The PDK used here is ASAP7 with modified .lib files: the timing, capacitance and power values were changed, while the .lef, .gds and wire RC files are unchanged. All results below are for the modified .lib, and differ from what the original PDK gives.

[config.mk]
export PLATFORM = asap7
export DESIGN_NAME = sdram_dev_resp
export DESIGN_NICKNAME = d
export VERILOG_FILES = /design/src/rtl/sdram_dev_resp_pkg.sv /design/src/rtl/sdram_bank_trk.sv /design/src/rtl/sdram_dev_resp.sv
export SDC_FILE = /design/constraint.sdc
export NUM_CORES = 1
export LEC_CHECK = 0
export BC_NLDM_LIB_FILES = /design/modified/asap7sc7p5t_AO_RVT_FF_nldm_211120.lib /design/modified/asap7sc7p5t_INVBUF_RVT_FF_nldm_220122.lib /design/modified/asap7sc7p5t_OA_RVT_FF_nldm_211120.lib /design/modified/asap7sc7p5t_SIMPLE_RVT_FF_nldm_211120.lib /design/modified/asap7sc7p5t_SEQ_RVT_FF_nldm_220123.lib
export BUFFER_PORTS_ARGS = -buffer_cell BUFx2_ASAP7_75t_R
export CAP_MARGIN = 25
export CORE_ASPECT_RATIO = 0.75
export CORE_MARGIN = 0.5
export CORE_UTILIZATION = 40
export CORNER = BC
export CTS_CLUSTER_SIZE = 40
export DETAILED_ROUTE_END_ITERATION = 10
export SYNTH_ARGS = -nofsm -noshare
export SYNTH_HDL_FRONTEND = slang
export SYNTH_SLANG_ARGS = --single-unit
[constraint.sdc]
# times in ps, capacitances in fF
create_clock -name clk -period 310 [get_ports clk]
set_input_delay 15.5 -clock clk [delete_from_list [all_inputs] [get_ports clk]]
set_output_delay 15.5 -clock clk [all_outputs]
set_load 0.5 [all_outputs]
[src/rtl/sdram_dev_resp_pkg.sv]
// Shared SDRAM command-bus definitions: command codes, mode register fields,
// address geometry and small decode helpers used by both ends of the link.
`ifndef SDRAM_DEV_RESP_PKG_MACROS
`define SDRAM_DEV_RESP_PKG_MACROS
// Flat memory address {bank, row, col}: bank[23:22], row[21:9], col[8:0]
`define SDRAM_MEM_ADDR(ba, row, col) {(ba), (row), (col)}
`endif

package sdram_dev_resp_pkg;

    // Address geometry
    localparam int BANK_W    = 2;
    localparam int ROW_W     = 13;
    localparam int COL_W     = 9;
    localparam int MEM_AW    = BANK_W + ROW_W + COL_W;
    localparam int NUM_BANKS = 4;
    localparam int TMR_W     = 4;   // timing parameters up to 16 clocks

    // Mode register field positions and the auto-precharge / all-banks bit
    localparam int MODE_CL_LSB = 4;
    localparam int MODE_CL_MSB = 6;
    localparam int MODE_BL_LSB = 0;
    localparam int MODE_BL_MSB = 2;
    localparam int ADDR_AP_BIT = 10;

    // Raw command words {cke, csn, rasn, casn, wen}
    localparam logic [4:0] CODE_NOP = 5'b1_0111;
    localparam logic [4:0] CODE_ACT = 5'b1_0011;
    localparam logic [4:0] CODE_RD  = 5'b1_0101;
    localparam logic [4:0] CODE_WR  = 5'b1_0100;
    localparam logic [4:0] CODE_PRE = 5'b1_0010;
    localparam logic [4:0] CODE_REF = 5'b1_0001;
    localparam logic [4:0] CODE_LMR = 5'b1_0000;

    typedef enum logic [2:0] {
        CMD_NOP, CMD_ACT, CMD_RD, CMD_WR, CMD_PRE, CMD_REF, CMD_LMR, CMD_IGN
    } sdram_cmd_e;

    // Running burst: remaining beats after the current one, next column
    typedef struct packed {
        logic              wr;
        logic              ap;
        logic [BANK_W-1:0] bank;
        logic [ROW_W-1:0]  row;
        logic [COL_W-1:0]  col;
        logic [2:0]        left;
    } burst_t;

    function automatic sdram_cmd_e decode_cmd(input logic cke, input logic csn,
                                              input logic rasn, input logic casn,
                                              input logic wen);
        sdram_cmd_e c;
        c = CMD_IGN;
        if (!cke || csn) begin
            c = CMD_NOP;
        end else begin
            case ({cke, csn, rasn, casn, wen})
                CODE_NOP: c = CMD_NOP;
                CODE_ACT: c = CMD_ACT;
                CODE_RD:  c = CMD_RD;
                CODE_WR:  c = CMD_WR;
                CODE_PRE: c = CMD_PRE;
                CODE_REF: c = CMD_REF;
                CODE_LMR: c = CMD_LMR;
                default:  c = CMD_IGN;
            endcase
        end
        return c;
    endfunction

    // Sequential burst order: only the bits under mask advance, mod BL
    function automatic logic [COL_W-1:0] burst_wrap(input logic [COL_W-1:0] col,
                                                    input logic [COL_W-1:0] mask);
        logic [COL_W-1:0] inc;
        inc = col + 1'b1;
        return (col & ~mask) | (inc & mask);
    endfunction

endpackage

[src/rtl/sdram_bank_trk.sv]
// One SDRAM bank: open/idle state, active row, and tRCD / tRP countdowns.
module sdram_bank_trk
    import sdram_dev_resp_pkg::*;
#(
    parameter int TRCD = 2,
    parameter int TRP  = 2
) (
    input  logic             clk,
    input  logic             rst_n,
    input  logic             act,
    input  logic             pre,
    input  logic [ROW_W-1:0] row_in,
    output logic             is_open,
    output logic [ROW_W-1:0] row,
    output logic             rcd_ok,
    output logic             rp_ok
);
    localparam logic [TMR_W-1:0] RCD_LOAD = TMR_W'(TRCD - 1);
    localparam logic [TMR_W-1:0] RP_LOAD  = TMR_W'(TRP - 1);

    logic             open_reg;
    logic [ROW_W-1:0] row_reg;
    logic [TMR_W-1:0] rcd_reg;
    logic [TMR_W-1:0] rp_reg;

    // Bank state: precharge wins over activate, activate latches the row
    always_ff @(posedge clk or negedge rst_n) begin
        if (!rst_n) begin
            open_reg <= 1'b0;
            row_reg  <= '0;
        end else if (pre) begin
            open_reg <= 1'b0;
        end else if (act) begin
            open_reg <= 1'b1;
            row_reg  <= row_in;
        end
    end

    // tRCD countdown, reloaded on activate, saturating at zero
    always_ff @(posedge clk or negedge rst_n) begin
        if (!rst_n) begin
            rcd_reg <= '0;
        end else if (act && !pre) begin
            rcd_reg <= RCD_LOAD;
        end else if (rcd_reg != '0) begin
            rcd_reg <= rcd_reg - 1'b1;
        end
    end

    // tRP countdown, reloaded whenever the bank is closed
    always_ff @(posedge clk or negedge rst_n) begin
        if (!rst_n) begin
            rp_reg <= '0;
        end else if (pre) begin
            rp_reg <= RP_LOAD;
        end else if (rp_reg != '0) begin
            rp_reg <= rp_reg - 1'b1;
        end
    end

    assign is_open = open_reg;
    assign row     = row_reg;
    assign rcd_ok  = (rcd_reg == '0);
    assign rp_ok   = (rp_reg == '0);

endmodule

[src/rtl/sdram_dev_resp.sv]
// SDRAM device-side responder: decodes the command bus, tracks mode and banks,
// expands bursts into single-beat memory accesses and flags timing violations.
module sdram_dev_resp
    import sdram_dev_resp_pkg::*;
#(
    parameter int DW   = 16,
    parameter int TRCD = 2,
    parameter int TRP  = 2,
    parameter int TRFC = 7
) (
    input  logic              clk,
    input  logic              rst_n,
    input  logic              sdram_cke,
    input  logic              sdram_csn,
    input  logic              sdram_rasn,
    input  logic              sdram_casn,
    input  logic              sdram_wen,
    input  logic [1:0]        sdram_ba,
    input  logic [12:0]       sdram_addr,
    input  logic [DW-1:0]     sdram_dq_i,
    output logic [DW-1:0]     sdram_dq_o,
    output logic              sdram_dq_oe,
    output logic [23:0]       mem_addr,
    output logic              mem_wr_en,
    output logic [DW-1:0]     mem_wdata,
    output logic              mem_rd_en,
    input  logic [DW-1:0]     mem_rdata,
    output logic              mode_ok,
    output logic [4:0]        err_flags
);
    localparam logic [TMR_W-1:0] RFC_LOAD = TMR_W'(TRFC - 1);

    sdram_cmd_e        cmd;
    logic              cmd_valid, cmd_rw, rw_ok;
    logic [NUM_BANKS-1:0] bank_open, bank_rcd_ok, bank_rp_ok, bank_act, bank_pre;
    logic [ROW_W-1:0]  bank_row [NUM_BANKS];
    logic              sel_open, sel_rcd_ok, sel_rp_ok;
    logic [ROW_W-1:0]  sel_row;

    logic [2:0]        cl_reg;
    logic [1:0]        bl_code_reg;
    logic              mode_ok_reg;
    logic [2:0]        lmr_cl, lmr_bl;
    logic              lmr_cl_ok, lmr_bl_ok;
    logic [3:0]        bl_len;
    logic [2:0]        bl_last;
    logic [COL_W-1:0]  bl_mask;

    logic [TMR_W-1:0]  rfc_reg;
    logic [4:0]        err_reg, err_next;

    burst_t            burst_reg, burst_next;
    logic              beat_valid, beat_wr, ap_close;
    logic [BANK_W-1:0] ap_bank;
    logic [MEM_AW-1:0] beat_addr;
    logic              rd_dly_valid_reg;
    logic [MEM_AW-1:0] rd_dly_addr_reg;
    logic              wr_fire, rd_fire, rd_pend_reg;
    logic [MEM_AW-1:0] rd_addr;

    assign cmd       = decode_cmd(sdram_cke, sdram_csn, sdram_rasn, sdram_casn, sdram_wen);
    assign cmd_valid = (cmd != CMD_NOP) && (cmd != CMD_IGN);
    assign cmd_rw    = (cmd == CMD_RD) || (cmd == CMD_WR);

    assign sel_open   = bank_open[sdram_ba];
    assign sel_rcd_ok = bank_rcd_ok[sdram_ba];
    assign sel_rp_ok  = bank_rp_ok[sdram_ba];
    assign sel_row    = bank_row[sdram_ba];
    assign rw_ok      = cmd_rw && sel_open;

    assign lmr_cl    = sdram_addr[MODE_CL_MSB:MODE_CL_LSB];
    assign lmr_bl    = sdram_addr[MODE_BL_MSB:MODE_BL_LSB];
    assign lmr_cl_ok = (lmr_cl == 3'd2) || (lmr_cl == 3'd3);
    assign lmr_bl_ok = !lmr_bl[2];
    assign bl_len    = 4'd1 << bl_code_reg;
    assign bl_last   = bl_len[2:0] - 3'd1;      // BL=8 wraps to 7
    assign bl_mask   = {{(COL_W-3){1'b0}}, bl_last};

    // One tracker per bank; activate only reaches an idle bank
    genvar gi;
    generate
        for (gi = 0; gi < NUM_BANKS; gi++) begin : g_bank
            assign bank_act[gi] = (cmd == CMD_ACT) && (sdram_ba == BANK_W'(gi)) && !bank_open[gi];
            assign bank_pre[gi] = ((cmd == CMD_PRE) &&
                                   (sdram_addr[ADDR_AP_BIT] || sdram_ba == BANK_W'(gi))) ||
                                  (ap_close && ap_bank == BANK_W'(gi));
            sdram_bank_trk #(.TRCD(TRCD), .TRP(TRP)) u_trk (
                .clk     (clk),
                .rst_n   (rst_n),
                .act     (bank_act[gi]),
                .pre     (bank_pre[gi]),
                .row_in  (sdram_addr),
                .is_open (bank_open[gi]),
                .row     (bank_row[gi]),
                .rcd_ok  (bank_rcd_ok[gi]),
                .rp_ok   (bank_rp_ok[gi])
            );
        end
    endgenerate

    // Burst engine: a new access truncates the running burst; an auto-precharge
    // of a truncated burst is dropped, otherwise it closes on the last beat
    always_comb begin
        burst_next = burst_reg;
        beat_valid = 1'b0;
        beat_wr    = 1'b0;
        beat_addr  = '0;
        ap_close   = 1'b0;
        ap_bank    = burst_reg.bank;
        if (rw_ok) begin
            beat_valid      = 1'b1;
            beat_wr         = (cmd == CMD_WR);
            beat_addr       = `SDRAM_MEM_ADDR(sdram_ba, sel_row, sdram_addr[COL_W-1:0]);
            burst_next.wr   = (cmd == CMD_WR);
            burst_next.ap   = sdram_addr[ADDR_AP_BIT];
            burst_next.bank = sdram_ba;
            burst_next.row  = sel_row;
            burst_next.col  = burst_wrap(sdram_addr[COL_W-1:0], bl_mask);
            burst_next.left = bl_last;
            if (bl_last == 3'd0 && sdram_addr[ADDR_AP_BIT]) begin
                ap_close = 1'b1;
                ap_bank  = sdram_ba;
            end
        end else if (burst_reg.left != 3'd0) begin
            beat_valid      = 1'b1;
            beat_wr         = burst_reg.wr;
            beat_addr       = `SDRAM_MEM_ADDR(burst_reg.bank, burst_reg.row, burst_reg.col);
            burst_next.col  = burst_wrap(burst_reg.col, bl_mask);
            burst_next.left = burst_reg.left - 3'd1;
            ap_close        = (burst_reg.left == 3'd1) && burst_reg.ap;
        end
    end

    // Burst state register
    always_ff @(posedge clk or negedge rst_n) begin
        if (!rst_n) burst_reg <= '0;
        else        burst_reg <= burst_next;
    end

    // CL=3 issues read beats one clock after the burst engine produces them
    always_ff @(posedge clk or negedge rst_n) begin
        if (!rst_n) begin
            rd_dly_valid_reg <= 1'b0;
            rd_dly_addr_reg  <= '0;
        end else begin
            rd_dly_valid_reg <= beat_valid && !beat_wr;
            rd_dly_addr_reg  <= beat_addr;
        end
    end

    assign wr_fire = beat_valid && beat_wr;
    assign rd_fire = (cl_reg == 3'd2) ? (beat_valid && !beat_wr) : rd_dly_valid_reg;
    assign rd_addr = (cl_reg == 3'd2) ? beat_addr : rd_dly_addr_reg;

    // Memory port: one registered beat per clock; a write beat displaces a delayed read beat
    always_ff @(posedge clk or negedge rst_n) begin
        if (!rst_n) begin
            mem_wr_en <= 1'b0;
            mem_rd_en <= 1'b0;
            mem_addr  <= '0;
            mem_wdata <= '0;
        end else begin
            mem_wr_en <= wr_fire;
            mem_rd_en <= rd_fire && !wr_fire;
            if (wr_fire) begin
                mem_addr  <= beat_addr;
                mem_wdata <= sdram_dq_i;
            end else if (rd_fire) begin
                mem_addr <= rd_addr;
            end
        end
    end

    // Read return: mem_rdata is valid the clock after mem_rd_en, then registered onto dq
    always_ff @(posedge clk or negedge rst_n) begin
        if (!rst_n) begin
            rd_pend_reg <= 1'b0;
            sdram_dq_oe <= 1'b0;
            sdram_dq_o  <= '0;
        end else begin
            rd_pend_reg <= mem_rd_en;
            sdram_dq_oe <= rd_pend_reg;
            sdram_dq_o  <= rd_pend_reg ? mem_rdata : '0;
        end
    end

    // Mode register: reserved CL or BL codes leave that field unchanged
    always_ff @(posedge clk or negedge rst_n) begin
        if (!rst_n) begin
            cl_reg      <= 3'd3;
            bl_code_reg <= 2'd3;
            mode_ok_reg <= 1'b0;
        end else if (cmd == CMD_LMR) begin
            mode_ok_reg <= 1'b1;
            if (lmr_cl_ok) cl_reg      <= lmr_cl;
            if (lmr_bl_ok) bl_code_reg <= lmr_bl[1:0];
        end
    end

    // Refresh recovery countdown
    always_ff @(posedge clk or negedge rst_n) begin
        if (!rst_n)                rfc_reg <= '0;
        else if (cmd == CMD_REF)   rfc_reg <= RFC_LOAD;
        else if (rfc_reg != '0)    rfc_reg <= rfc_reg - 1'b1;
    end

    // Protocol checks, accumulated as sticky flags {init, bank, trcd, trp, trfc}
    always_comb begin
        err_next = err_reg;
        if (((cmd == CMD_ACT) || cmd_rw) && !mode_ok_reg)           err_next[4] = 1'b1;
        if ((cmd == CMD_LMR) && !(lmr_cl_ok && lmr_bl_ok))          err_next[4] = 1'b1;
        if ((cmd == CMD_ACT) && sel_open)                           err_next[3] = 1'b1;
        if (cmd_rw && !sel_open)                                    err_next[3] = 1'b1;
        if ((cmd == CMD_REF) && (bank_open != '0))                  err_next[3] = 1'b1;
        if (rw_ok && !sel_rcd_ok)                                   err_next[2] = 1'b1;
        if ((cmd == CMD_ACT) && !sel_open && !sel_rp_ok)            err_next[1] = 1'b1;
        if (cmd_valid && (rfc_reg != '0))                           err_next[0] = 1'b1;
    end

    // Error flag register
    always_ff @(posedge clk or negedge rst_n) begin
        if (!rst_n) err_reg <= '0;
        else        err_reg <= err_next;
    end

    assign err_flags = err_reg;
    assign mode_ok   = mode_ok_reg;

endmodule

[asap7_excerpts/config.mk]
# From asap7/config.mk (excerpt)
# A value set with ?= is a default, which the design's own settings replace.
export DONT_USE_CELLS          = *x1p*_ASAP7* *xp*_ASAP7*
export DONT_USE_CELLS          += SDF* ICG*
export PLACE_DENSITY ?= 0.60
export MIN_ROUTING_LAYER       ?= M2
export MIN_CLK_ROUTING_LAYER   ?= M4
export MAX_ROUTING_LAYER       ?= M7
[asap7_excerpts/tech.lef]
# From asap7/lef/asap7_tech_1x_201209.lef (excerpt)
LAYER M1
  TYPE ROUTING ;
  DIRECTION VERTICAL ;
  PITCH 0.036 ;
  WIDTH 0.018 ;
END M1
LAYER M2
  TYPE ROUTING ;
  DIRECTION HORIZONTAL ;
  WIDTH 0.018 ;
  PITCH 0.045 0.036 ;
END M2
LAYER M3
  TYPE ROUTING ;
  DIRECTION VERTICAL ;
  PITCH 0.036 ;
  WIDTH 0.018 ;
END M3
LAYER M4
  TYPE ROUTING ;
  DIRECTION HORIZONTAL ;
  PITCH 0.048 ;
  WIDTH 0.024 ;
END M4
LAYER M5
  TYPE ROUTING ;
  DIRECTION VERTICAL ;
  PITCH 0.048 ;
  WIDTH 0.024 ;
END M5
LAYER M6
  TYPE ROUTING ;
  DIRECTION HORIZONTAL ;
  PITCH 0.064 ;
  WIDTH 0.032 ;
END M6
LAYER M7
  TYPE ROUTING ;
  DIRECTION VERTICAL ;
  PITCH 0.064 ;
  WIDTH 0.032 ;
  TYPE ROUTING ;
  DIRECTION VERTICAL ;
END M7
# From asap7/lef/asap7sc7p5t_28_R_1x_220121a.lef (excerpt)
SITE asap7sc7p5t
  CLASS CORE ;
  SIZE 0.054 BY 0.270 ;
END asap7sc7p5t
[asap7_excerpts/setRC.tcl]
# From asap7/setRC.tcl (excerpt)
# Resistance in kohm and capacitance in fF, per um of wire. Final timing uses extracted values instead.
set_layer_rc -layer M2 -resistance 4.62311E-02 -capacitance 1.84542E-01
set_layer_rc -layer M3 -resistance 3.63251E-02 -capacitance 1.53955E-01
set_layer_rc -layer M4 -resistance 2.03083E-02 -capacitance 1.89434E-01
set_layer_rc -layer M5 -resistance 1.93005E-02 -capacitance 1.71593E-01
set_layer_rc -layer M6 -resistance 1.18619E-02 -capacitance 1.76146E-01
set_layer_rc -layer M7 -resistance 1.25311E-02 -capacitance 1.47030E-01
set_wire_rc -signal -resistance 3.23151E-02 -capacitance 1.73323E-01
set_wire_rc -clock -resistance 5.13971E-02 -capacitance 1.44549E-01
[asap7_excerpts/modified/cells.lib]
/* modified .lib: these are not the original PDK's values */
/* Excerpt of the modified library that the flow read. It holds, for a selection of cell families,
   the type with the most instances after synthesis of the first run. Some cells of the worst setup
   path after synthesis of the first run are included. Some of that path's arcs have their delay
   table, with only the index points near the path's slews and loads. Where several tables fit an
   arc's edges, the slowest sets its delay; tables that set no delay on this path are left out.
   Further tables are examples, with their first few index points only. All files have the units and
   conditions of the first. Everything else is left out. */
/* /design/modified/asap7sc7p5t_AO_RVT_FF_nldm_211120.lib (modified) */
library (asap7sc7p5t_AO_RVT_FF_nldm_211120) {
  delay_model : table_lookup;
  capacitive_load_unit (1,ff);
  leakage_power_unit : "1pW";
  time_unit : "1ps";
  voltage_unit : "1V";
  nom_voltage : 0.77;
  lu_table_template (delay_template_7x7_x1) {
    variable_1 : input_net_transition;
    variable_2 : total_output_net_capacitance;
  }
  power_lut_template (power_template_7x7_x1) {
    variable_1 : input_transition_time;
    variable_2 : total_output_net_capacitance;
  }
  cell (AO21x1_ASAP7_75t_R) {
    area : 0.08748;
    leakage_power () {
      value : 104.979;
    }
    pin (Y) {
      direction : output;
      function : "(A1 * A2) + (B)";
      timing () {
        related_pin : "B";
        timing_sense : positive_unate;
        timing_type : combinational;
        when : "(!A1 * A2)";
        cell_rise (delay_template_7x7_x1) {
          index_1 ("5, 10, 20");
          index_2 ("0.72, 1.44, 2.88");
          values ( \
            "10.5499, 12.7273, 16.7235", \
            "12.0684, 14.2172, 18.226", \
            "14.2324, 16.4256, 20.4744" \
          );
        }
      }
      internal_power () {
        related_pin : "B";
        when : "(!A1 * !A2)";
        rise_power (power_template_7x7_x1) {
          index_1 ("5, 10, 20");
          index_2 ("0.72, 1.44");
          values ( \
            "0.140756, 0.147378", \
            "0.133998, 0.139447", \
            "0.13004, 0.13498" \
          );
        }
      }
    }
    pin (A1) {
      direction : input;
      capacitance : 0.582808;
    }
    pin (A2) {
      direction : input;
      capacitance : 0.596123;
    }
    pin (B) {
      direction : input;
      capacitance : 0.596395;
    }
  }
}
/* /design/modified/asap7sc7p5t_INVBUF_RVT_FF_nldm_220122.lib (modified) */
library (asap7sc7p5t_INVBUF_RVT_FF_nldm_211120) {
  lu_table_template (delay_template_7x7_x1) {
    variable_1 : input_net_transition;
    variable_2 : total_output_net_capacitance;
  }
  cell (BUFx2_ASAP7_75t_R) {
    area : 0.0729;
    leakage_power () {
      value : 102.635;
    }
    pin (Y) {
      direction : output;
      function : "A";
      timing () {
        related_pin : "A";
        timing_sense : positive_unate;
        timing_type : combinational;
        cell_rise (delay_template_7x7_x1) {
          index_1 ("5, 10, 20");
          index_2 ("2.88, 5.76, 11.52");
          values ( \
            "13.6312, 17.3222, 24.3062", \
            "15.0137, 18.7069, 25.6897", \
            "17.4602, 21.1441, 28.1258" \
          );
        }
      }
    }
    pin (A) {
      direction : input;
      capacitance : 0.530879;
    }
  }
  cell (INVx1_ASAP7_75t_R) {
    area : 0.04374;
    leakage_power () {
      value : 46.315;
    }
    pin (Y) {
      direction : output;
      function : "!A";
      timing () {
        related_pin : "A";
        timing_sense : negative_unate;
        timing_type : combinational;
        cell_rise (delay_template_7x7_x1) {
          index_1 ("5, 10");
          index_2 ("0.72, 1.44");
          values ( \
            "5.45694, 7.53187", \
            "7.00985, 9.29875" \
          );
        }
      }
    }
    pin (A) {
      direction : input;
      capacitance : 0.492276;
    }
  }
}
/* /design/modified/asap7sc7p5t_OA_RVT_FF_nldm_211120.lib (modified) */
library (asap7sc7p5t_OA_RVT_FF_nldm_211120) {
  lu_table_template (delay_template_7x7_x1) {
    variable_1 : input_net_transition;
    variable_2 : total_output_net_capacitance;
  }
  power_lut_template (power_template_7x7_x1) {
    variable_1 : input_transition_time;
    variable_2 : total_output_net_capacitance;
  }
  cell (OA21x2_ASAP7_75t_R) {
    area : 0.10206;
    leakage_power () {
      value : 119.577;
    }
    pin (Y) {
      direction : output;
      function : "(A1 * B) + (A2 * B)";
      timing () {
        related_pin : "B";
        timing_sense : positive_unate;
        timing_type : combinational;
        when : "(A1 * !A2)";
        cell_rise (delay_template_7x7_x1) {
          index_1 ("5, 10");
          index_2 ("1.44, 2.88");
          values ( \
            "15.734, 18.2084", \
            "16.6245, 19.0974" \
          );
        }
      }
      internal_power () {
        related_pin : "B";
        when : "(!A1 * A2)";
        rise_power (power_template_7x7_x1) {
          index_1 ("5, 10");
          index_2 ("1.44, 2.88");
          values ( \
            "0.260898, 0.272972", \
            "0.253809, 0.265081" \
          );
        }
      }
    }
    pin (A1) {
      direction : input;
      capacitance : 0.612173;
    }
    pin (A2) {
      direction : input;
      capacitance : 0.642005;
    }
    pin (B) {
      direction : input;
      capacitance : 0.629958;
    }
  }
}
/* /design/modified/asap7sc7p5t_SIMPLE_RVT_FF_nldm_211120.lib (modified) */
library (asap7sc7p5t_SIMPLE_RVT_FF_nldm_250407) {
  lu_table_template (delay_template_7x7) {
    variable_1 : input_net_transition;
    variable_2 : total_output_net_capacitance;
  }
  cell (AND2x2_ASAP7_75t_R) {
    area : 0.08748;
    cell_leakage_power : 129.773;
    leakage_power () {
      value : 129.773;
    }
    pin (Y) {
      direction : output;
      function : "(A * B)";
    }
    pin (A) {
      direction : input;
      capacitance : 0.565527;
    }
    pin (B) {
      direction : input;
      capacitance : 0.577011;
    }
  }
  cell (AND3x1_ASAP7_75t_R) {
    area : 0.08748;
    pin (Y) {
      direction : output;
      function : "(A * B * C)";
      timing () {
        related_pin : "A";
        timing_sense : positive_unate;
        timing_type : combinational;
        cell_rise (delay_template_7x7) {
          index_1 ("10, 20, 40");
          index_2 ("0.72, 1.44");
          values ( \
            "13.5039, 15.5253", \
            "15.4803, 17.5123", \
            "18.1426, 20.195" \
          );
        }
      }
    }
    pin (A) {
      direction : input;
      capacitance : 0.653322;
    }
    pin (B) {
      direction : input;
      capacitance : 0.612447;
    }
    pin (C) {
      direction : input;
      capacitance : 0.645417;
    }
  }
  cell (NAND2x1_ASAP7_75t_R) {
    area : 0.08748;
    cell_leakage_power : 86.8971;
    leakage_power () {
      value : 86.8971;
    }
    pin (Y) {
      direction : output;
      function : "(!A) + (!B)";
      timing () {
        related_pin : "A";
        timing_sense : negative_unate;
        timing_type : combinational;
        cell_rise (delay_template_7x7) {
          index_1 ("5, 10");
          index_2 ("0.72, 1.44");
          values ( \
            "10.7018, 13.4649", \
            "12.9637, 15.7433" \
          );
        }
      }
    }
    pin (A) {
      direction : input;
      capacitance : 0.776866;
    }
    pin (B) {
      direction : input;
      capacitance : 0.777996;
    }
  }
  cell (NOR2x1_ASAP7_75t_R) {
    area : 0.08748;
    cell_leakage_power : 67.8919;
    leakage_power () {
      value : 67.8919;
    }
    pin (Y) {
      direction : output;
      function : "(!A * !B)";
      timing () {
        related_pin : "A";
        timing_sense : negative_unate;
        timing_type : combinational;
        cell_rise (delay_template_7x7) {
          index_1 ("5, 10, 20");
          index_2 ("0.72, 1.44, 2.88");
          values ( \
            "8.3746, 10.7062, 15.2666", \
            "9.87886, 12.2849, 16.8681", \
            "11.8168, 14.6855, 19.7782" \
          );
        }
      }
    }
    pin (A) {
      direction : input;
      capacitance : 1.01318;
    }
    pin (B) {
      direction : input;
      capacitance : 1.0269;
    }
  }
  cell (OR3x1_ASAP7_75t_R) {
    area : 0.08748;
    cell_leakage_power : 93.1926;
    leakage_power () {
      value : 93.1926;
    }
    pin (Y) {
      direction : output;
      function : "(A) + (B) + (C)";
      timing () {
        related_pin : "A";
        timing_sense : positive_unate;
        timing_type : combinational;
        cell_rise (delay_template_7x7) {
          index_1 ("5, 10, 20");
          index_2 ("0.72, 1.44");
          values ( \
            "9.98553, 12.0661", \
            "11.3922, 13.4754", \
            "13.3136, 15.4268" \
          );
        }
      }
    }
    pin (A) {
      direction : input;
      capacitance : 0.712528;
    }
    pin (B) {
      direction : input;
      capacitance : 0.668374;
    }
    pin (C) {
      direction : input;
      capacitance : 0.704432;
    }
  }
  cell (TIEHIx1_ASAP7_75t_R) {
    area : 0.04374;
    cell_leakage_power : 0.959979;
    leakage_power () {
      value : 0.959979;
    }
    pin (H) {
      direction : output;
      function : "1";
    }
  }
  cell (XNOR2x2_ASAP7_75t_R) {
    area : 0.16038;
    cell_leakage_power : 192.956;
    leakage_power () {
      value : 192.956;
    }
    pin (Y) {
      direction : output;
      function : "(A * B) + (!A * !B)";
      timing () {
        related_pin : "A";
        timing_sense : non_unate;
        timing_type : combinational;
        cell_rise (delay_template_7x7) {
          index_1 ("5, 10, 20");
          index_2 ("1.44, 2.88");
          values ( \
            "23.6382, 26.2231", \
            "24.9554, 27.5464", \
            "27.2607, 29.8484" \
          );
        }
      }
    }
    pin (A) {
      direction : input;
      capacitance : 1.0606;
    }
    pin (B) {
      direction : input;
      capacitance : 0.994053;
    }
  }
}
/* /design/modified/asap7sc7p5t_SEQ_RVT_FF_nldm_220123.lib (modified) */
library (asap7sc7p5t_SEQ_RVT_FF_nldm_220123) {
  lu_table_template (delay_template_7x7) {
    variable_1 : input_net_transition;
    variable_2 : total_output_net_capacitance;
  }
  power_lut_template (passive_power_template_7x1) {
    variable_1 : input_transition_time;
  }
  cell (DFFASRHQNx1_ASAP7_75t_R) {
    area : 0.37908;
    leakage_power () {
      value : 280.286;
    }
    pin (QN) {
      direction : output;
      function : "IQN";
      timing () {
        related_pin : "CLK";
        timing_sense : non_unate;
        timing_type : rising_edge;
        cell_rise (delay_template_7x7) {
          index_1 ("5, 10");
          index_2 ("0.72, 1.44");
          values ( \
            "29.1857, 31.9759", \
            "30.3826, 33.1808" \
          );
        }
      }
    }
    pin (CLK) {
      direction : input;
      capacitance : 0.382396;
      internal_power () {
        when : "(!D * !RESETN * !SETN * !QN)";
        rise_power (passive_power_template_7x1) {
          index_1 ("5, 10, 20");
          values ( \
            "0.411435, 0.405482, 0.399716" \
          );
        }
      }
    }
    pin (D) {
      direction : input;
      capacitance : 0.473806;
    }
    pin (RESETN) {
      direction : input;
      capacitance : 0.610211;
    }
    pin (SETN) {
      direction : input;
      capacitance : 0.88499;
    }
    ff (IQN,IQNN) {
      clear : "!SETN";
      clocked_on : "CLK";
      next_state : "!D";
      preset : "!RESETN";
    }
  }
}
Results with the modified .lib:
-- Use of the excerpt's cells after synthesis of the first run
- cells by type (cell ; number ; area of all instances (um^2)):
    DFFASRHQNx1 ; 217 ; 82.260
    INVx1 ; 137 ; 5.992
    OA21x2 ; 122 ; 12.451
    AO21x1 ; 74 ; 6.474
    AND2x2 ; 50 ; 4.374
    BUFx2 ; 47 ; 3.426
    NOR2x1 ; 46 ; 4.024
    NAND2x1 ; 39 ; 3.412
    AND3x1 ; 31 ; 2.712
    OR3x1 ; 29 ; 2.537
    XNOR2x2 ; 3 ; 0.481
    TIEHIx1 ; 1 ; 0.044
    types not in the excerpt (27) ; 237 ; 32.615
    all cells ; 1033 ; 160.803

-- Slew, load and delay along the worst setup path after synthesis of the first run
Ideal clock, no wire load.
- path type: register to register
- launch clock arrival: 0.0 ps
- arc by arc (cell ; timing arc ; edge in and out ; slew at the input (ps) ; fanout ; load capacitance (fF) ; cell delay (ps)):
    DFFASRHQNx1 ; CLK to QN ; rise to rise ; 0.0 ; 1 ; 0.64 ; 27.7
    BUFx3 ; A to Y ; rise to rise ; 10.2 ; 8 ; 6.51 ; 16.6
    AND3x1 ; A to Y ; rise to rise ; 14.5 ; 1 ; 0.56 ; 14.0
    AND5x1 ; E to Y ; rise to rise ; 6.7 ; 4 ; 2.91 ; 27.8
    OA211x2 ; B to Y ; rise to rise ; 19.4 ; 2 ; 1.76 ; 22.9
    AO21x1 ; B to Y ; rise to rise ; 11.5 ; 1 ; 0.53 ; 11.8
    BUFx2 ; A to Y ; rise to rise ; 7.3 ; 6 ; 5.14 ; 17.2
    BUFx3 ; A to Y ; rise to rise ; 16.4 ; 10 ; 9.24 ; 20.3
    AO211x2 ; A1 to Y ; rise to rise ; 19.4 ; 1 ; 0.63 ; 23.7
    OA21x2 ; B to Y ; rise to rise ; 7.4 ; 1 ; 0.47 ; 14.5
- data arrival time: 196.4 ps
- data required time: 298.4 ps
- setup slack: 102.0 ps

Results with the modified .lib:
==> results.cfg, run 1 <==
[cts]
postCtsSetupBuffers = 0
cts-root-buf = BUFx8
clock_latency_ps = 56
cts_max_path_buffers = 3
cts_buffers = 13
clock-sinks = 217
htreeDepth = 1
hold_buffers = 135
ctsResizeCount = 0
cts_tree = done
path_clk_slew_ps = 16

[hold_path]
hp-class = in2reg
hp-start = sdram_addr[12]

[power]
power_density_nw_per_um2 = 22080
seqPwrFrac_pct = 47.1
clkPwrFrac_pct = 13.5
p_switching_uw = 1342
p_leak_uw = 0.1168
switching_share_pct = 31.26
ir_drop_mv = 5.587
combinationalPowerShare_pct = 39.4
internal_power_uw = 2950

[timing]
fmax_ghz = 3.664
setup_violations = 0
worst_pin_slew_ps = 136.5
setup_ws_ps = 37.05
fin_setup_tns_ps = 0
final-max-slew-violation-count = 0
finClkSkew_ps = 5.997
hold_ws_ps = -0.6789
rsz0062_at_grt = false
post-route-min-period_ps = 273.0
hold_violations = 1
relSlewSlack_pct = 57.33
fin_crit_sh_pct = 88.05

[floorplanning]
core_um2 = 398.4
fp.dieH_um = 18.36
dieArea_um2 = 443.5
num_rows = 64
die_w_um = 24.15
ios = 119
initial_core_util_pct = 40.36

[routing]
vias = 11340
drc = 0
postRouteAntennaNets = 0
wl_m3_mm = 1.635
first_pass_iters = 4
route.m4.wl_um = 296
wl_mm = 3.448
viasPerCell = 7.029
route.layer.m2.wl_mm = 1.462
drt_first_iter_violations = 172
post_drt_wl_per_cell_um = 2.138

[placed_design]
numPortBuffers = 118
dp_slack_ps = 43.25
post-dp-hpwl_mm = 2.254
gp_congestion = 0.5448

[cells_and_area]
final_cell_mix = 252 x BUFx2, 217 x DFFASRHQNx1, 217 x TIEHIx1
utilization_pct = 48.78
layout.nets = 1533
syn2layout_area_growth_pct = 20.86
final_common_cell = BUFx2
diodes = 0
largest_reg_flops = 52
drive_gt1_share_pct = 37.51

[grt]
grt_max_degree = 63
grt_pass1_wl_mm = 5.433
track_usage_pct = 9.432
grt-ovfl-total = 0
grt_pass1_vias = 10200

[synth]
yosys.area.top_type = DFFASRHQNx1
yosysWarningCount = 1
synth_seq_area_share_pct = 51.16
synth_area_leaders = DFFASRHQNx1 51%, OA21x2 7.7%, AO211x2 4.2%
synth_cells = 1033
syn_avg_cell_area_um2 = 0.1557
yosysUniqueCellTypes = 39
netlist_area_um2 = 160.8
synth_top_area_share_pct = 51.16
synth_seq_cells = 217

[critical_path]
worst-setup-path-type = reg2reg
cpMostUsedCell = AO21x1
cpPeakStageDelay_ps = 42
critPathBufInv = 4
path_delay_family = buffers and inverters
crit_fanout = 41
cp.arrival_ps = 314
startpoint = g_bank[1].u_trk.is_open
crit_required_ps = 351
path_cells = AND2x2 > AO211x2 > AO21x1 > BUFx3 > AO21x1 > BUFx6f > INVx2 > AO21x1 > BUFx2
critPathCaptureType = flip-flop
start_kind = flip-flop
slowest_stage = INVx2
r2r_start = g_bank[1].u_trk.is_open

[run_status]
violations = negative hold slack
status = finished with violations

[job]
maxCapViolCount = 0
kinds of logic after synthesis:
group	after synthesis	share of synthesized area, %
AO/OA/AOI/OAI	375	27.87
flip-flops	217	51.16
buffers and inverters	206	7.272
AND/OR/NAND/NOR	228	13.07
XOR/XNOR	6	0.5984
other	1	0.02720
power by group through the flow:
stage	Clock [uW]	Combinational [uW]	Sequential (uW)
3_5_place_dp	0	1610	2050
4_1_cts	591	1690	2030
3_3_place_gp	0	1590	2050
2_1_floorplan	0	1360	2000
6_report	581	1690	2020
5_1_grt	617	1780	2040
synth_stat cells, drive strengths merged:
cell,n
NOR3,6
NAND2,39
TIEHI,1
AND5,2
XNOR2,3
BUF,64
OR3,29
AND4,6
OR2,6
AND3,31
OR4,6
AOI22,1
OA22,2
INV,142
NAND3,4
XOR2,3
OAI22,24
AO22,1
DFFASRHQN,217
OA21,122
AO222,1
AO33,1
AND2,50
NOR2,47
AO21,74
AOI211,11
AOI21,39
AO221,3
OA211,34
OAI21,32
AO211,29
OR5,2
AO32,1
worst reg2reg max path, stage delays in order, from the launching register on:
cell         delay (ps)
DFFASRHQNx1          38
AND2x2               18
AO211x2              20
AO21x1               18
BUFx3                23
AO21x1               32
BUFx6f               19
INVx2                58
AO21x1               26
BUFx2                12
through the flow:
step / hold slack, ps / instance area [um^2] / instances / power (uW)
after global routing: 0.5945 / 194.4 / 1613 / 4439
after detailed placement: 27.60 / 179.8 / 1457 / 3656
after CTS: 0.6460 / 194.4 / 1613 / 4309
after global placement: 27.40 / 179.8 / 1457 / 3639
after floorplan: -4.876 / 170.3 / 1249 / 3365
final: -0.6789 / 194.4 / 1613 / 4292
path summary, 6_finish.rpt:
path,to,slack [ps],depth (start not counted)
worst max register to register,mem_wdata[15],37,9
max in group asynchronous,burst_reg[8],231,6
worst max-delay path,mem_wdata[15],37,9
worst min-delay path,g_bank[2].u_trk.row[12],-0.7,4
worst min register to register,rd_pend_reg,25,1
min in group asynchronous,bl_code_reg[1],11,5
area by class of cell:
class	count	area [um^2]
Tap cell	128	3.732
Inverter	142	6.284
Sequential cell	217	82.26
Timing Repair Buffer	279	21.02
Fill cell	1996	204.1
Clock inverter	6	0.6998
Clock buffer	15	4.053
Multi-Input combinational cell	609	66.81
Tie cell	217	9.492
metal layers:
layer | global-route usage (%) | vias up | part of all wire [%]
M7 | 0 | - | 0
M6 | 0 | 0 | 0
M5 | 1.093 | 0 | 1.6
M4 | 1.976 | 58 | 8.6
M3 | 18.20 | 566 | 47
M2 | 25.07 | 6545 | 42
M1 | - | 4168 | -
(Power assumes the default switching activity.)
==> inputs of run 2 (changes only) <==
--- a/config.mk
+++ b/config.mk
@@ -10,10 +10,11 @@
 export CAP_MARGIN = 25
 export CORE_ASPECT_RATIO = 0.75
 export CORE_MARGIN = 0.5
-export CORE_UTILIZATION = 40
+export CORE_UTILIZATION = 65
 export CORNER = BC
 export CTS_CLUSTER_SIZE = 40
 export DETAILED_ROUTE_END_ITERATION = 10
+export PLACE_DENSITY = 0.86
 export SYNTH_ARGS = -nofsm -noshare
 export SYNTH_HDL_FRONTEND = slang
 export SYNTH_SLANG_ARGS = --single-unit
Results with the modified .lib:
==> results.cfg, run 2 (same netlist as run 1, synthesis figures left out) <==
[cts]
cts_tree = done
cts_buffers = 23
clock-sinks = 217
cts_max_path_buffers = 3
cts-root-buf = BUFx4
htreeDepth = 1
path_clk_slew_ps = 10
clock_latency_ps = 63

[grt]
grt_pass1_wl_mm = 5.755
grt_most_used_layer = M2
m3_usage_pct = 34.24
grt-ovfl-total = 0
grt_pass1_vias = 10840
grt_use_m4_pct = 3.053
grt_max_degree = 59
use_m2_pct = 39.40
track_usage_pct = 16.13

[critical_path]
reg2reg_to = mem_wdata[14]
path_cells = AOI211x1 > OA211x2 > AO21x1 > INVx2 > AO21x1 > BUFx2
cp.arrival_ps = 316
slowest_stage = INVx2
rr_worst_depth = 6
cpMostUsedCell = AO21x1
r2r_start = g_bank[2].u_trk.is_open
path_delay_family = compound AO/OA/AOI/OAI gates
reg2reg_slack_ps = 44
crit_fanout = 19
worst-setup-path-type = reg2reg
critPathCaptureType = flip-flop
critPathBufInv = 2
start_kind = flip-flop
crit_required_ps = 360
cpPeakStageDelay_ps = 48

[routing]
drc = 0
post_drt_wl_per_cell_um = 2.241
vias = 12150
viasPerCell = 7.366
postRouteAntennaNets = 0
first_pass_iters = 4
wl_mm = 3.695
drt_first_iter_violations = 377

[cells_and_area]
syn2layout_area_growth_pct = 22.69
diodes = 0
final_cell_mix = 301 x BUFx2, 217 x DFFASRHQNx1, 217 x TIEHIx1
final_common_cell = BUFx2
largest_reg_flops = 52
fill_cells = 994
drive_gt1_share_pct = 39.57
layout.nets = 1593
register_area_um2 = 82.26
multi_input_area_um2 = 66.81

[floorplanning]
die_w_um = 19.16
initial_core_util_pct = 65.84
dieArea_um2 = 280.2
core_um2 = 244.2
num_rows = 50
ios = 119
fp.dieH_um = 14.62

[timing]
setup_violations = 0
relSlewSlack_pct = 49.63
finClkSkew_ps = 4.483
hold_ws_ps = -0.3594
rsz0062_at_grt = false
worst_pin_slew_ps = 161.2
fin_crit_sh_pct = 85.95
final-max-slew-violation-count = 0
setup_ws_ps = 43.56
post-route-min-period_ps = 266.4
fmax_ghz = 3.753
fin_setup_tns_ps = 0
hold_violations = 1

[job]
maxCapViolCount = 0

[placed_design]
gp_congestion = 0.5647
post-dp-hpwl_mm = 2.184
dp_slack_ps = 52.67
numPortBuffers = 118

[hold_path]
hp-class = in2async

[power]
p_leak_uw = 0.1190
seqPwrFrac_pct = 47.5
ir_drop_mv = 7.430
clkPwrFrac_pct = 12.6
power_density_nw_per_um2 = 21880
p_switching_uw = 1374
switching_share_pct = 31.83
combinationalPowerShare_pct = 39.8
internal_power_uw = 2942

[run_status]
status = finished with violations
violations = negative hold slack
[run 2: cell count changes in the layout (fill, tap and decap cells not counted), sizes merged]
cell     previous run  this run
BUF               294       354
INV               147       152
CKINVDC             1         0
[run 2: metrics by stage]
step | util (%) | cells | cell area (um^2) | hold WS [ps] | power [uW]
after floorplan | - | 1249 | 170.3 | -4.876 | 3365
final | 80.78 | 1649 | 197.3 | -0.3594 | 4316
after global routing | 80.78 | 1649 | 197.3 | 1.415 | 4430
after detailed placement | 73.40 | 1430 | 179.3 | 25.05 | 3643
after global placement | 73.21 | 1428 | 178.8 | 27.30 | 3609
after CTS | 80.75 | 1648 | 197.2 | 1.035 | 4257
[run 2: worst reg2reg max path, stage delays in order, from the launching register on]
cell	delay, ps
DFFASRHQNx1	43
AOI211x1	35
OA211x2	36
AO21x1	44
INVx2	56
AO21x1	29
BUFx2	13
[run 2: cell type report]
type	instances	share of cell area, %
multi-input cells	609	33.86
well taps	100	1.478
inverters	142	3.185
flip-flops and latches	217	41.70
repair buffers	329	12.63
clock inverters	10	0.2439
tie cells	217	4.811
clock buffers	25	2.091
[run 2: worst max path at each step]
stage	start	to	slack (ps)	cells after the start
after floorplan	bl_code_reg[1]	g_bank[2].u_trk.row[7]	102	9
after global placement	sdram_ba[0]	g_bank[0].u_trk.row[11]	60	7
after detailed placement	sdram_ba[0]	mem_wdata[13]	53	7
after CTS	g_bank[2].u_trk.is_open	mem_wdata[2]	55	6
after global routing	g_bank[2].u_trk.is_open	mem_wdata[14]	38	6
final	g_bank[2].u_trk.is_open	mem_wdata[14]	44	6
[run 2: per-layer routing]
metal	share of wire, %	wire length [um]
M2	30	1106
M5	2.3	84
M7	0	0
M3	52	1910
M4	16	594
M6	0	0
[run 2: repair_timing]
action | in CTS | in global routing
setup buffers | 0 | 0
endpoints found under the hold margin | 220 | 1
setup endpoints to repair | 0 | 0
hold buffers | 183 | 1
resized for setup | 0 | 0
[run 2: power groups by stage]
stage | Sequential [uW] | Clock, uW | Combinational, uW
after floorplan | 2000 | 0 | 1360
after global placement | 2060 | 0 | 1550
after detailed placement | 2060 | 0 | 1580
after CTS | 2040 | 539 | 1680
after global routing | 2070 | 573 | 1790
final | 2050 | 545 | 1720
==> inputs of run 3 (changes only) <==
--- a/config.mk
+++ b/config.mk
@@ -5,16 +5,17 @@
 export SDC_FILE = /design/constraint.sdc
 export NUM_CORES = 1
 export LEC_CHECK = 0
+export ABC_AREA = 1
 export BC_NLDM_LIB_FILES = /design/modified/asap7sc7p5t_AO_RVT_FF_nldm_211120.lib /design/modified/asap7sc7p5t_INVBUF_RVT_FF_nldm_220122.lib /design/modified/asap7sc7p5t_OA_RVT_FF_nldm_211120.lib /design/modified/asap7sc7p5t_SIMPLE_RVT_FF_nldm_211120.lib /design/modified/asap7sc7p5t_SEQ_RVT_FF_nldm_220123.lib
 export BUFFER_PORTS_ARGS = -buffer_cell BUFx2_ASAP7_75t_R
 export CAP_MARGIN = 25
 export CORE_ASPECT_RATIO = 0.75
 export CORE_MARGIN = 0.5
-export CORE_UTILIZATION = 65
+export CORE_UTILIZATION = 64
 export CORNER = BC
 export CTS_CLUSTER_SIZE = 40
 export DETAILED_ROUTE_END_ITERATION = 10
-export PLACE_DENSITY = 0.86
+export PLACE_DENSITY = 0.85
 export SYNTH_ARGS = -nofsm -noshare
 export SYNTH_HDL_FRONTEND = slang
 export SYNTH_SLANG_ARGS = --single-unit
Results with the modified .lib:
==> results.cfg, run 3 <==
[run_status]
status = complete, no violations

[grt]
grt_max_degree = 75
grt_pass1_vias = 10540
grt-ovfl-total = 0
track_usage_pct = 15.88
grt_pass1_wl_mm = 5.592

[critical_path]
rr_worst_depth = 11
cp.arrival_ps = 330
start_kind = flip-flop
worst-setup-path-type = reg2reg
slowest_stage = AOI21x1
cpMostUsedCell = OAI21x1
crit_required_ps = 358
crit_fanout = 48
cpPeakStageDelay_ps = 41
path_cells = INVx1 > AND2x2 > OAI21x1 > AOI21x1 > AO21x1 > BUFx3 > AOI21x1 > BUFx6f > NAND2x1 > OAI21x1 > OAI21x1
critPathCaptureType = flip-flop

[cells_and_area]
final_area_um2 = 194.1
largest_reg_flops = 52
fill_cells = 967
multi_input_area_um2 = 61.47
syn2layout_area_growth_pct = 24.13
register_area_um2 = 82.26
layout.nets = 1617
drive_gt1_share_pct = 27.99
final_cell_mix = 282 x BUFx2, 217 x DFFASRHQNx1, 217 x TIEHIx1
diodes = 0
utilization_pct = 81.59
final_common_cell = BUFx2

[cts]
cts_buffers = 23
cts_max_path_buffers = 3
cts-root-buf = BUFx4
ctsResizeCount = 0
clock_latency_ps = 62
clock-sinks = 217
path_clk_slew_ps = 11
cts_tree = done
htreeDepth = 1

[routing]
viasPerCell = 7.063
postRouteAntennaNets = 0
post_drt_wl_per_cell_um = 2.155
drc = 0
first_pass_iters = 4
vias = 11840
drt_first_iter_violations = 354
wl_mm = 3.614

[timing]
fin_setup_tns_ps = 0
post-route-min-period_ps = 281.3
rsz0062_at_grt = false
fmax_ghz = 3.555
setup_violations = 0
worst_pin_slew_ps = 146.9
setup_ws_ps = 28.73
fin_crit_sh_pct = 90.73
final-max-slew-violation-count = 0
hold_violations = 0
relSlewSlack_pct = 54.10
finClkSkew_ps = 4.567

[placed_design]
post-dp-hpwl_mm = 2.125
gp_congestion = 0.5787
placed_area_um2 = 176.3
numPortBuffers = 118
dp_slack_ps = 37.91

[power]
switching_share_pct = 31.63
seqPwrFrac_pct = 46.7
combinationalPowerShare_pct = 35.0
internal_power_uw = 2346
p_leak_uw = 0.1179
p_switching_uw = 1086
clkPwrFrac_pct = 18.3
ir_drop_mv = 4.763
power_density_nw_per_um2 = 17680

[synth]
synthFlopType = DFFASRHQNx1
yosysUniqueCellTypes = 31
netlist_top_cells_count = 217 x DFFASRHQNx1, 199 x INVx1, 194 x OAI21x1
synth_top_area_share_pct = 52.61
netlist_area_um2 = 156.4
syn_avg_cell_area_um2 = 0.1482
yosysWarningCount = 1
synth_seq_cells = 217
synth_seq_area_share_pct = 52.61
synth_cells = 1055
synthArstFlopShare_pct = 100.0
yosysMostFrequentCell = DFFASRHQNx1
yosys.area.top_type = DFFASRHQNx1
synth_area_leaders = DFFASRHQNx1 53%, OAI21x1 14%, INVx1 5.6%

[floorplanning]
fp.dieH_um = 14.54
ios = 119
initial_core_util_pct = 65.73
num_rows = 49
dieArea_um2 = 276.9
die_w_um = 19.05
core_um2 = 237.9

[hold_path]
hold_depth = 5
hp-class = in2reg

[job]
maxCapViolCount = 0
==> run 3: changes by cell type in the layout (fill, tap and decap cells not counted), moves of 26 or more <==
cell,before,now
OR3x1,29,3
AO211x2,29,0
OAI21x1,32,194
OA211x2,34,1
OA21x2,122,11
AND3x1,31,72
NAND2x1,39,70
INVx1,146,207
==> run 3: what timing repair did <==
action,4_1_cts,5_1_grt
setup buffers,0,0
hold buffers,162,3
endpoints found under the hold margin,193,4
==> run 3: critical path, delay by kind of cell, from the launching register on <==
kind	cells	cell delay, ps
DFF	1	32
AOI/OAI and AO/OA	6	109
buffers and inverters	3	58
and+or+nand+nor	2	43
==> run 3: final cells by class <==
type	instances	share of cell area, %
clock buffer	32	2.742
clock inverter	9	0.2253
inverter	202	4.574
multi-input combinational	591	31.67
sequential	217	42.38
tap	98	1.472
tie	217	4.890
timing repair buffer	311	12.05
==> run 3: cell families after synthesis <==
| kind of cell | count (synthesis) | share of synthesized area, % |
|---|---|---|
| DFF | 217 | 52.61 |
| other | 1 | 0.02797 |
| and+or+nand+nor | 239 | 13.77 |
| AOI/OAI and AO/OA | 339 | 24.21 |
| buffers and inverters | 246 | 8.056 |
| xor gates and xnor gates | 13 | 1.333 |
==> run 3: final timing paths <==
kind                                         start                     end  slack [ps]
setup / recovery           g_bank[1].u_trk.is_open            mem_addr[16]          29
hold / removal                       sdram_addr[5]            burst_reg[8]           2
setup reg to reg           g_bank[1].u_trk.is_open            mem_addr[16]          29
hold reg to reg                          mem_rd_en             rd_pend_reg          28
max in group asynchronous                    rst_n           sdram_dq_o[4]         224
min in group asynchronous                    rst_n  g_bank[3].u_trk.row[2]           9
==> run 3: power groups by stage <==
stage          clock network [uW]  logic (uW)  registers, uW
6_report                      629        1200           1600
5_1_grt                       661        1250           1610
4_1_cts                       618        1160           1600
3_5_place_dp                    0        1120           1620
3_3_place_gp                    0        1100           1610
2_1_floorplan                   0         927           1600
==> run 3: through the flow <==
| stage | instances | hold WS (ps) | total power (uW) |
|---|---|---|---|
| 6_report | 1677 | 2.408 | 3432 |
| 5_1_grt | 1677 | 0.2733 | 3523 |
| 4_1_cts | 1674 | 0.03599 | 3375 |
| 3_5_place_dp | 1471 | 26.51 | 2735 |
| 3_3_place_gp | 1471 | 26.11 | 2714 |
| 2_1_floorplan | 1271 | -4.876 | 2528 |
==> run 3: metal layers <==
layer,vias to the layer above,track usage [%],wire length [um]
M7,-,0,0
M6,0,0,0
M5,0,3.414,136
M4,128,2.600,529
M3,1122,33.61,1870
M2,6400,38.42,1078
M1,4194,-,-
